<file path="config.mk">
export PLATFORM = asap7
export DESIGN_NAME = regfile_wb_arbiter_flat
export DESIGN_NICKNAME = d
export VERILOG_FILES = /design/src/rtl/regfile_wb_arbiter_if.sv /design/src/rtl/regfile_wb_arbiter.sv /design/src/flat_wrapper.sv
export SDC_FILE = /design/constraint.sdc
export NUM_CORES = 1
export LEC_CHECK = 0
export BUFFER_PORTS_ARGS = -buffer_cell BUFx2_ASAP7_75t_R
export CAP_MARGIN = 10
export CORE_MARGIN = 1
export CORE_UTILIZATION = 40
export CORNER = TC
export CTS_CLUSTER_DIAMETER = 50
export DETAILED_ROUTE_END_ITERATION = 10
export PLACE_DENSITY = 0.66
export SYNTH_ARGS = -nofsm -noshare
export SYNTH_HDL_FRONTEND = slang
export SYNTH_SLANG_ARGS = --single-unit
</file>
<file path="constraint.sdc">
# times in ps, capacitances in fF
create_clock -name clk -period 280 [get_ports clk]
set_input_delay 14 -clock clk [delete_from_list [all_inputs] [get_ports clk]]
set_output_delay 14 -clock clk [all_outputs]
set_load 2 [all_outputs]
</file>
<file path="src/rtl/regfile_wb_arbiter_if.sv">
// rtl/regfile_wb_arbiter_if.sv - writeback arbiter bus bundle
// Purpose: groups the two writeback request channels, the registered
//          register-file write port and the decode hazard lookup.
// Ports (modport slave = arbiter side):
//   req0_valid/addr/data in, req0_ready out   requester 0 (EX/MEM result)
//   req1_valid/addr/data in, req1_ready out   requester 1 (multicycle result)
//   we/waddr/wdata out                         register file write port
//   raddr1/raddr2 in, hz1/hz2 out              decode read-address hazard flags
interface regfile_wb_arbiter_if #(
  parameter int DW = 32,
  parameter int AW = 5
);
  logic          req0_valid;
  logic [AW-1:0] req0_addr;
  logic [DW-1:0] req0_data;
  logic          req0_ready;
  logic          req1_valid;
  logic [AW-1:0] req1_addr;
  logic [DW-1:0] req1_data;
  logic          req1_ready;
  logic          we;
  logic [AW-1:0] waddr;
  logic [DW-1:0] wdata;
  logic [AW-1:0] raddr1;
  logic [AW-1:0] raddr2;
  logic          hz1;
  logic          hz2;

  modport master (
    output req0_valid, req0_addr, req0_data,
    output req1_valid, req1_addr, req1_data,
    output raddr1, raddr2,
    input  req0_ready, req1_ready,
    input  we, waddr, wdata,
    input  hz1, hz2
  );

  modport slave (
    input  req0_valid, req0_addr, req0_data,
    input  req1_valid, req1_addr, req1_data,
    input  raddr1, raddr2,
    output req0_ready, req1_ready,
    output we, waddr, wdata,
    output hz1, hz2
  );
endinterface

</file>
<file path="src/rtl/regfile_wb_arbiter.sv">
// rtl/regfile_wb_arbiter.sv - two-source writeback arbiter for the register file write port
// Purpose: one-entry holding buffer per requester, grants in acceptance
//          order, registered write port, combinational read hazard flags.
// Ports:
//   clk  in  clock, rising edge
//   rst  in  asynchronous active-low reset
//   bus  regfile_wb_arbiter_if.slave (request channels, write port, hazards)
module regfile_wb_arbiter #(
  parameter int DW = 32,
  parameter int AW = 5
) (
  input  logic                  clk,
  input  logic                  rst,
  regfile_wb_arbiter_if.slave   bus
);

  logic [1:0]    buf_v;
  logic [AW-1:0] buf_addr [2];
  logic [DW-1:0] buf_data [2];
  logic          old1;
  logic          rr;
  logic          we_q;
  logic [AW-1:0] waddr_q;
  logic [DW-1:0] wdata_q;

  logic [1:0]    req_valid;
  logic [AW-1:0] req_addr [2];
  logic [DW-1:0] req_data [2];
  logic [1:0]    grant;
  logic          gsel;
  logic [1:0]    ready;
  logic [1:0]    load;

  assign req_valid   = {bus.req1_valid, bus.req0_valid};
  assign req_addr[0] = bus.req0_addr;
  assign req_addr[1] = bus.req1_addr;
  assign req_data[0] = bus.req0_data;
  assign req_data[1] = bus.req1_data;

  // The oldest valid entry always wins, so issue order equals acceptance order.
  always_comb begin
    grant = buf_v;
    if (buf_v == 2'b11) begin
      grant = old1 ? 2'b10 : 2'b01;
    end
  end

  assign gsel  = grant[1];
  assign ready = ~buf_v | grant;

  // Writes to register 0 are swallowed: accepted but never buffered.
  always_comb begin
    load = 2'b00;
    for (int n = 0; n < 2; n++) begin
      load[n] = req_valid[n] & ready[n] & (req_addr[n] != '0);
    end
  end

  always_ff @(posedge clk or negedge rst) begin
    if (!rst) begin
      buf_v   <= 2'b00;
      old1    <= 1'b0;
      rr      <= 1'b0;
      we_q    <= 1'b0;
      waddr_q <= '0;
      wdata_q <= '0;
      for (int n = 0; n < 2; n++) begin
        buf_addr[n] <= '0;
        buf_data[n] <= '0;
      end
    end else begin
      for (int n = 0; n < 2; n++) begin
        if (load[n]) begin
          buf_v[n]    <= 1'b1;
          buf_addr[n] <= req_addr[n];
          buf_data[n] <= req_data[n];
        end else if (grant[n]) begin
          buf_v[n] <= 1'b0;
        end
      end

      // Age tracking only matters when two entries coexist after the edge.
      if (load == 2'b11) begin
        old1 <= rr;
        rr   <= ~rr;
      end else if (load == 2'b10 && buf_v[0] && !grant[0]) begin
        old1 <= 1'b0;
      end else if (load == 2'b01 && buf_v[1] && !grant[1]) begin
        old1 <= 1'b1;
      end

      we_q <= |grant;
      if (|grant) begin
        waddr_q <= buf_addr[gsel];
        wdata_q <= buf_data[gsel];
      end
    end
  end

  assign bus.req0_ready = ready[0];
  assign bus.req1_ready = ready[1];
  assign bus.we         = we_q;
  assign bus.waddr      = waddr_q;
  assign bus.wdata      = wdata_q;

  // Entries already in the output register are forwarded by the register
  // file, so only still-buffered writes count as hazards.
  assign bus.hz1 = (bus.raddr1 != '0) &
                   ((buf_v[0] & (buf_addr[0] == bus.raddr1)) |
                    (buf_v[1] & (buf_addr[1] == bus.raddr1)));
  assign bus.hz2 = (bus.raddr2 != '0) &
                   ((buf_v[0] & (buf_addr[0] == bus.raddr2)) |
                    (buf_v[1] & (buf_addr[1] == bus.raddr2)));

endmodule

</file>
<file path="src/flat_wrapper.sv">
// flat-port wrapper written by rule: the top's interface ports become plain ports
module regfile_wb_arbiter_flat 
#(
  parameter int DW = 32,
  parameter int AW = 5
)
  (clk, rst, bus_req0_valid, bus_req0_addr, bus_req0_data, bus_req1_valid, bus_req1_addr, bus_req1_data, bus_raddr1, bus_raddr2, bus_req0_ready, bus_req1_ready, bus_we, bus_waddr, bus_wdata, bus_hz1, bus_hz2);
  regfile_wb_arbiter_if #(.DW(DW), .AW(AW)) bus_i ();
  input  logic clk;
  input  logic rst;
  input wire logic [$bits(bus_i.req0_valid)-1:0] bus_req0_valid;
  input wire logic [$bits(bus_i.req0_addr)-1:0] bus_req0_addr;
  input wire logic [$bits(bus_i.req0_data)-1:0] bus_req0_data;
  input wire logic [$bits(bus_i.req1_valid)-1:0] bus_req1_valid;
  input wire logic [$bits(bus_i.req1_addr)-1:0] bus_req1_addr;
  input wire logic [$bits(bus_i.req1_data)-1:0] bus_req1_data;
  input wire logic [$bits(bus_i.raddr1)-1:0] bus_raddr1;
  input wire logic [$bits(bus_i.raddr2)-1:0] bus_raddr2;
  output wire logic [$bits(bus_i.req0_ready)-1:0] bus_req0_ready;
  output wire logic [$bits(bus_i.req1_ready)-1:0] bus_req1_ready;
  output wire logic [$bits(bus_i.we)-1:0] bus_we;
  output wire logic [$bits(bus_i.waddr)-1:0] bus_waddr;
  output wire logic [$bits(bus_i.wdata)-1:0] bus_wdata;
  output wire logic [$bits(bus_i.hz1)-1:0] bus_hz1;
  output wire logic [$bits(bus_i.hz2)-1:0] bus_hz2;
  assign bus_i.req0_valid = bus_req0_valid;
  assign bus_i.req0_addr = bus_req0_addr;
  assign bus_i.req0_data = bus_req0_data;
  assign bus_i.req1_valid = bus_req1_valid;
  assign bus_i.req1_addr = bus_req1_addr;
  assign bus_i.req1_data = bus_req1_data;
  assign bus_i.raddr1 = bus_raddr1;
  assign bus_i.raddr2 = bus_raddr2;
  assign bus_req0_ready = bus_i.req0_ready;
  assign bus_req1_ready = bus_i.req1_ready;
  assign bus_we = bus_i.we;
  assign bus_waddr = bus_i.waddr;
  assign bus_wdata = bus_i.wdata;
  assign bus_hz1 = bus_i.hz1;
  assign bus_hz2 = bus_i.hz2;
  regfile_wb_arbiter #(.DW(DW), .AW(AW)) u_core (.clk(clk), .rst(rst), .bus(bus_i));
endmodule
</file>
==> results.toml, run 1 <==
[placed_design]
gp_congestion = 0.566
placed_cells = 851
place_hpwl_um = 1340
io_buffer_count = 129

[synthesis]
syn_area_um2 = 83.4
synth.avg_cell_area_um2 = 0.160
synth_seq_area_share = 0.527
ys_types = 31
synthCells = 521
synth.area.top_cells = "DFFASRHQNx1, NOR2x1, AO21x1"
yosys_warnings = 1
ys_ff_latch = 116
yosysTopAreaCell = "DFFASRHQNx1"
netlist.area_leader.share = 0.527

[clocking]
cts_tree = "done"
htreeDepth = 4
clockBufferDepth = 2
worstSkewPairLatency_ps = 85
clockRootBuffer = "BUFx4"
numCtsBuffers = 17
clkTransAtPathRegs_ps = 14
clkSinkCount = 116

[finish]
finalNetCount = 1157
area_growth_pct = 58.0
layout_commonest_cell = "BUFx2"
layout_common_cells = "BUFx2, DFFASRHQNx1, TIEHIx1, AO21x1, NOR2x1"
drive_above_1_share = 0.535
diodes = 0
final_util = 0.641
fin_cells = 1187

[sta]
fin_crit_sh = 1.12
slew_headroom = 0.562
setup_ws_ps = -33.7
final.setup.tns_ps = -174
skew_ps = 8.33
finalHoldWorstSlack_ps = 3.43
tightest_slew_ps = 140
fmax_mhz = 3190
finalHoldViolCount = 0
rsz0062_at_grt = "true"
setup_viol_count_final = 30
final_max_slew_viol_count = 0
finalCriticalPeriod_ps = 314

[routing]
drc = 0
vias_per_cell = 6.37
drt_iter0_drc = 258
drt_first_pass_iters = 7
wl_m3_um = 1170
m4_length_um = 245
via_count = 7556
wl_per_cell_um = 1.90
ant_nets = 0
wirelength_um = 2260
m2Wirelength_um = 738

[critical_path]
crit_type = "register to primary output"
path_max_fanout = 3
worstPathArrival_ps = 300
cp-start-kind = "register"
cp-end-kind = "primary output"
critPathRequiredTime_ps = 266

[pwr]
powerDensity_nw_per_um2 = 19400
max-vdd-ir-drop_uv = 6210
leakage_nw = 93.1

[global_route]
grt_pass1_wl_um = 3190
globalRouteOverflowTotal = 0
grt_pass1_vias = 6784
grt_start_max_net_pins = 45
grt_usage = 0.0929

[die]
dieArea_um2 = 270
pin_count = 130
die_w_um = 16.4
core_area_um2 = 206
start_util = 0.406
row_count = 53
die_h_um = 16.4

[min_path]
hold_path.class = "input pin to register"

[outcome]
violations = "negative setup slack"
status = "complete, but fails checks"

[flow_run]
drv_cap = 0
path summary, 6_finish.rpt:
check	from	to	slack, ps	cells after the start
min in group asynchronous	rst	u_core.bus.wdata[21]$_DFFE_PN0P_	13	6
hold reg to reg	u_core.bus.waddr[0]$_DFFE_PN0P_	u_core.bus.waddr[0]$_DFFE_PN0P_	56	1
setup / recovery	u_core.buf_addr[6]$_DFFE_PN0P_	bus_hz1	-34	5
max in group asynchronous	rst	u_core.bus.waddr[1]$_DFFE_PN0P_	197	6
setup reg to reg	u_core.buf_v[0]$_DFFE_PN0P_	u_core.buf_data[24]$_DFFE_PN0P_	-14	9
hold / removal	bus_req1_data[30]	u_core.buf_data[30]$_DFFE_PN0P_	3	5
cell families after synthesis:
| group | after synthesis | synth area share |
|---|---|---|
| DFF | 116 | 0.527 |
| buffers and inverters | 94 | 0.0731 |
| and+or+nand+nor | 97 | 0.105 |
| other | 1 | 0.000525 |
| xor gates and xnor gates | 15 | 0.0290 |
| AOI/OAI and AO/OA | 198 | 0.265 |
cell usage after synthesis:
master / number
NAND2x1: 2
OA222x2: 1
OR3x2: 1
AO22x1: 1
OR4x1: 4
NAND3x1: 1
OR3x1: 1
BUFx6f: 4
NOR2x1: 76
AND5x1: 1
OAI21x1: 39
OR2x2: 3
AO221x1: 38
XNOR2x2: 10
OR5x1: 4
BUFx12f: 1
OA21x2: 3
TIEHIx1: 1
AND3x1: 2
DFFASRHQNx1: 116
AO21x1: 74
BUFx2: 32
AOI21x1: 1
BUFx4f: 1
OA211x2: 38
AO32x1: 3
XNOR2x1: 1
AND2x2: 2
INVx1: 48
XOR2x2: 4
BUFx3: 8
sequential cells by signal, indices dropped and copies added (netlist names):
signal / cells
u_core.bus.waddr: 5
u_core.rr: 1
u_core.buf_addr: 10
u_core.old1: 1
u_core.bus.wdata: 32
u_core.bus.we: 1
u_core.buf_v: 2
u_core.buf_data: 64
critical path, cell delays in order (launching register included):
cell and delay [ps]:
DFFASRHQNx1 70, XNOR2x2 41, OR4x1 33, OR4x1 42, AOI21x1 13, BUFx3 20
area by class of cell:
cell class / count / area, µm²
Clock buffer: 26 / 4.93
Inverter: 48 / 2.11
Tap cell: 106 / 3.09
Fill cell: 953 / 73.8
Multi-Input combinational cell: 310 / 34.7
Sequential cell: 116 / 44.0
Tie cell: 116 / 5.07
Timing Repair Buffer: 460 / 37.4
Clock inverter: 5 / 0.423
metal layers:
metal / GRT usage / part of all wire
M2: 0.196 / 0.33
M3: 0.197 / 0.52
M4: 0.0244 / 0.11
M5: 0.0355 / 0.046
M6: 0 / 0.00044
M7: 0.000639 / 0.00044
stage by stage:
| step | area, µm² | power (mW) | worst slack, ps |
|---|---|---|---|
| finish | 132 | 2.56 | -33.7 |
| global route | 132 | 2.63 | -43.6 |
| CTS | 119 | 2.42 | -37.3 |
| detailed placement | 99.8 | 1.78 | 14.4 |
| global placement | 99.8 | 1.76 | 19.9 |
| floorplan | 88.4 | 1.56 | 21.0 |
report_power, final:
part           switching [mW]  internal, mW
clock                   0.204         0.364
combinational           0.538         0.587
sequential              0.157         0.705
timing repair:
item	4_1_cts	5_1_grt
gates resized for setup	6	66
setup buffers	4	23
cloned	0	9
pin swaps	3	9
hold buffers	179	109
endpoints found under the setup margin	3	53
endpoints found under the hold margin	106	81
Power figures use the tool's default switching activity.
==> run 2, diff against run 1 <==
--- a/config.mk
+++ b/config.mk
@@ -7,12 +7,14 @@
 export LEC_CHECK = 0
 export BUFFER_PORTS_ARGS = -buffer_cell BUFx2_ASAP7_75t_R
 export CAP_MARGIN = 10
+export CORE_ASPECT_RATIO = 1.5
 export CORE_MARGIN = 1
 export CORE_UTILIZATION = 40
 export CORNER = TC
 export CTS_CLUSTER_DIAMETER = 50
 export DETAILED_ROUTE_END_ITERATION = 10
 export PLACE_DENSITY = 0.66
+export RECOVER_POWER = 25
 export SYNTH_ARGS = -nofsm -noshare
 export SYNTH_HDL_FRONTEND = slang
 export SYNTH_SLANG_ARGS = --single-unit
==> constraint.sdc (replaced) <==
# times in ps, capacitances in fF
create_clock -name clk -period 280 [get_ports clk]
set_input_delay 28 -clock clk [delete_from_list [all_inputs] [get_ports clk]]
set_output_delay 28 -clock clk [all_outputs]
set_load 2 [all_outputs]
==> run 2 against run 1 <==
Net effect:
- the flow still finishes with violations (negative setup slack)
- routed wire length fell by 6.1%
- via count shrank 5.9%
- sequential share of layout area up 2.1 points
- sequential cell count unchanged
- maximum frequency fell by 4.6%
- critical endpoint unchanged
- global-route usage grew 0.070 points
- final area down 5.9%
- largest cell class unchanged
==> results.toml, run 2 (synthesized netlist as in run 1, its figures left out) <==
[sta]
finalHoldViolCount = 0
final.setup.tns_ps = -92.0
fmax_mhz = 3040
slew_headroom = 0.148
final_max_slew_viol_count = 0
tightest_slew_ps = 273
skew_ps = 5.43
setup_viol_count_final = 2
fin_crit_sh = 1.17
rsz0062_at_grt = "true"
setup_ws_ps = -48.8
finalCriticalPeriod_ps = 329

[finish]
drive_above_1_share = 0.482
top_register = "u_core.buf_data"
largest_reg_flops = 64
area_growth_pct = 48.7
finalNetCount = 1088
diodes = 0
layout_common_cells = "BUFx2, DFFASRHQNx1, TIEHIx1, NOR2x1, AO21x1"
nFillCells = 1049
fin_cells = 1143
final_util = 0.603
layout_commonest_cell = "BUFx2"

[critical_path]
path_max_fanout = 3
critPathRequiredTime_ps = 252
worstPathArrival_ps = 301
crit_type = "register to primary output"
cp-end-kind = "primary output"
cp-start-kind = "register"
r2r_slack_ps = 6

[clocking]
htreeDepth = 4
clkSinkCount = 116
clkTransAtPathRegs_ps = 15
worstSkewPairLatency_ps = 83
numCtsBuffers = 17
cts_tree = "done"
clockBufferDepth = 2
clockRootBuffer = "BUFx4"

[routing]
wirelength_um = 2120
m2Wirelength_um = 644
top_layer = "M5"
drt_iter0_drc = 172
wl_per_cell_um = 1.85
ant_nets = 0
drt_first_pass_iters = 4
drc = 0
vias_per_cell = 6.22
via_count = 7107
wl_m3_um = 1210
m4_length_um = 147

[die]
die_w_um = 13.8
row_count = 65
start_util = 0.405
core_area_um2 = 206
pin_count = 130
dieArea_um2 = 271
die_h_um = 19.7

[global_route]
grt_start_max_net_pins = 57
grt_pass1_wl_um = 3290
grt_pass1_vias = 6895
grt_usage = 0.0936
globalRouteOverflowTotal = 0

[pwr]
leakage_nw = 83.3
max-vdd-ir-drop_uv = 4920
powerDensity_nw_per_um2 = 19800
total_power_mw = 2.45

[flow_run]
drv_cap = 0

[placed_design]
placed_cells = 878
gp_congestion = 0.566
io_buffer_count = 129
place_hpwl_um = 1410

[min_path]
hold_path.class = "input pin to register"

[outcome]
violations = "negative setup slack"
status = "complete, but fails checks"
run 2: cell types whose count changed in the layout (fill, tap and decap cells not counted), moves of 4 or more:
cell,change
BUFx6f,-17
INVx4,+4
NOR2x1,+21
BUFx2,-51
NOR2x2,-21
run 2: layer usage:
metal / up-vias / track usage
M7: - / 0
M6: 0 / 0
M5: 0 / 0.0361
M4: 117 / 0.0216
M3: 450 / 0.220
M2: 3871 / 0.174
M1: 2669 / -
run 2: critical path, cell delays in order, from the launching register on:
cell,delay (ps)
DFFASRHQNx1,71
XNOR2x2,43
OR4x1,36
OR3x1,33
AOI21x1,13
BUFx3,20
run 2: path summary, 6_finish.rpt:
| check | cells after the start | end | from |
|---|---|---|---|
| setup / recovery | 5 | bus_hz1 | u_core.buf_addr[0]$_DFFE_PN0P_ |
| hold reg to reg | 1 | u_core.bus.waddr[2]$_DFFE_PN0P_ | u_core.bus.waddr[2]$_DFFE_PN0P_ |
| max in group asynchronous | 5 | u_core.bus.we$_DFF_PN0_ | rst |
| min in group asynchronous | 5 | u_core.bus.wdata[4]$_DFFE_PN0P_ | rst |
| setup reg to reg | 7 | u_core.buf_data[11]$_DFFE_PN0P_ | u_core.buf_v[1]$_DFFE_PN0P_ |
| hold / removal | 4 | u_core.buf_data[34]$_DFFE_PN0P_ | bus_req0_data[2] |
run 2: final cells by class:
type	count	area, µm²	area share
clock buffer	22	4.20	0.0339
clock inverter	10	0.860	0.00694
inverter	48	2.10	0.0169
multi-input combinational	310	33.5	0.270
sequential	116	44.0	0.355
tap	130	3.79	0.0306
tie	116	5.07	0.0409
timing repair buffer	391	30.5	0.246
run 2: power by group:
part	internal (mW)	switching (mW)
sequential	0.705	0.143
combinational	0.543	0.523
clock	0.322	0.217
run 2: metrics by stage:
step / setup slack [ps] / hold WS (ps) / area, µm²
2_1_floorplan: 21.0 / 6.84 / 88.4
3_3_place_gp: 27.0 / 37.4 / 101
3_5_place_dp: 24.0 / 37.0 / 101
4_1_cts: -44.2 / -0.830 / 121
5_1_grt: -55.5 / -0.0252 / 124
6_report: -48.8 / 2.70 / 124
run 2: timing repair:
action / 4_1_cts / 5_1_grt
hold endpoints to repair: 97 / 27
cloned: 0 / 1
setup buffers: 13 / 9
resized for setup: 10 / 10
hold buffers: 185 / 25
setup endpoints to repair: 3 / 29
pin swaps: 7 / 7
==> run 3, diff against run 2 <==
--- a/config.mk
+++ b/config.mk
@@ -15,6 +15,7 @@
 export DETAILED_ROUTE_END_ITERATION = 10
 export PLACE_DENSITY = 0.66
 export RECOVER_POWER = 25
+export SKIP_CTS_REPAIR_TIMING = 1
 export SYNTH_ARGS = -nofsm -noshare
 export SYNTH_HDL_FRONTEND = slang
 export SYNTH_SLANG_ARGS = --single-unit
==> run 3 against run 2 <==
Net effect:
- the flow still finishes with violations (negative setup slack)
- clock skew is 0.45 ps higher
- maximum frequency is 0.62% higher
- via count is 3.7% lower
- largest power group unchanged
- highest routed layer unchanged
==> results.toml, run 3 (synthesized netlist as in run 1, its figures left out) <==
[sta]
setup_viol_count_final = 2
fin_crit_sh = 1.17
finalHoldViolCount = 0
final_max_slew_viol_count = 0
finalHoldWorstSlack_ps = 0.909
setup_ws_ps = -46.8
slew_headroom = 0.149
rsz0062_at_grt = "true"
skew_ps = 5.88
fmax_mhz = 3060
tightest_slew_ps = 272
finalCriticalPeriod_ps = 327

[finish]
area_growth_pct = 45.0
layout_commonest_cell = "BUFx2"
largest_reg_flops = 64
top_register = "u_core.buf_data"
final_util = 0.588
finalNetCount = 1055
diodes = 0
layout_common_cells = "BUFx2, DFFASRHQNx1, TIEHIx1, NOR2x1, AO21x1"
drive_above_1_share = 0.463

[pwr]
p_seq_frac = 0.355
max-vdd-ir-drop_uv = 4700
leakage_nw = 79.7
total_power_mw = 2.39
powerDensity_nw_per_um2 = 19800
pwr-share-comb = 0.421
switchingPower_mw = 0.864
switching_share = 0.361
p_clk_frac = 0.225
intPower_mw = 1.53

[outcome]
status = "complete, but fails checks"
violations = "negative setup slack"

[die]
start_util = 0.405
pin_count = 130
die_h_um = 19.7
core_area_um2 = 206
dieArea_um2 = 271
row_count = 65
die_w_um = 13.8

[clocking]
clockBufferDepth = 2
clockRootBuffer = "BUFx4"
clkTransAtPathRegs_ps = 15
worstSkewPairLatency_ps = 83
clkSinkCount = 116
htreeDepth = 4
numCtsBuffers = 17
cts_tree = "done"

[placed_design]
place_hpwl_um = 1410
io_buffer_count = 129
dp_slack_ps = 24.0
gp_congestion = 0.566

[critical_path]
cp-start-kind = "register"
slowest_stage = "DFFASRHQNx1"
critPathRequiredTime_ps = 252
path_cells = "XNOR2x2 > OR4x1 > OR3x1 > AOI21x1 > BUFx3"
cp-end-kind = "primary output"
cp_num_buf_inv = 1
max_stage_delay_ps = 74
worstPathArrival_ps = 299
crit_type = "register to primary output"
cp_top_family = "flip-flops"
path_max_fanout = 4

[routing]
wirelength_um = 2010
drt_first_pass_iters = 4
via_count = 6841
vias_per_cell = 6.16
wl_per_cell_um = 1.81
ant_nets = 0
drt_iter0_drc = 188
drc = 0

[global_route]
grt_usage = 0.0857
grt_pass1_wl_um = 2970
grt_pass1_vias = 5856
globalRouteOverflowTotal = 0
grt_start_max_net_pins = 57

[flow_run]
drv_cap = 0

[min_path]
hold_path.class = "input pin to register"
## run 3: changes by cell type in the layout (fill, tap and decap cells not counted), sizes merged
cell,previous run,this run
BUF,413,380
## run 3: area by class of cell
| cell class | count | area, µm² |
|---|---|---|
| clock buffer | 22 | 4.20 |
| clock inverter | 10 | 0.860 |
| fill | 1042 | 84.8 |
| inverter | 48 | 2.10 |
| multi-input combinational | 310 | 33.4 |
| sequential | 116 | 44.0 |
| tap | 130 | 3.79 |
| tie | 116 | 5.07 |
| timing repair buffer | 358 | 27.5 |
## run 3: power groups by stage
| stage | Combinational, mW | Clock (mW) | Sequential [mW] |
|---|---|---|---|
| 6_report | 1.01 | 0.538 | 0.849 |
| 3_5_place_dp | 0.916 | 0 | 0.862 |
| 5_1_grt | 1.06 | 0.561 | 0.860 |
| 2_1_floorplan | 0.722 | 0 | 0.834 |
| 4_1_cts | 0.918 | 0.543 | 0.853 |
| 3_3_place_gp | 0.908 | 0 | 0.860 |
## run 3: per-layer routing
metal / routed length (µm) / up-vias / share of wire / track usage
M3: 1150 / 429 / 0.57 / 0.194
M2: 633 / 3704 / 0.31 / 0.162
M7: 0 / - / 0 / 0
M6: 0 / 0 / 0 / 0
M1: - / 2603 / - / -
M4: 130 / 105 / 0.065 / 0.0225
M5: 103 / 0 / 0.051 / 0.0364
## run 3: worst reg2reg max path, stage delays in order, from the launching register on
cell,delay [ps]
DFFASRHQNx1,61
BUFx3,25
BUFx6f,19
OR2x2,23
OA211x2,45
BUFx6f,35
NOR2x1,29
AO21x1,20
## run 3: final timing paths
path                                                 startpoint                          endpoint  slack, ps  depth (start not counted)
worst min-delay path                          bus_req1_data[17]   u_core.buf_data[17]$_DFFE_PN0P_        0.9                          4
min in group asynchronous                                   rst   u_core.bus.wdata[4]$_DFFE_PN0P_         31                          5
worst min register to register  u_core.bus.wdata[2]$_DFFE_PN0P_   u_core.bus.wdata[2]$_DFFE_PN0P_         56                          1
worst max register to register      u_core.buf_v[1]$_DFFE_PN0P_   u_core.buf_data[14]$_DFFE_PN0P_          3                          7
max in group asynchronous                                   rst  u_core.bus.wdata[15]$_DFFE_PN0P_        145                          5
worst max-delay path             u_core.buf_addr[0]$_DFFE_PN0P_                           bus_hz1        -47                          5
## run 3: through the flow
stage / std cells / cell area (µm²) / TNS (ps)
3_3_place_gp: 878 / 101 / 0
5_1_grt: 1110 / 121 / -123
3_5_place_dp: 878 / 101 / 0
2_1_floorplan: 636 / 88.4 / 0
6_report: 1110 / 121 / -89.9
4_1_cts: 910 / 106 / -157
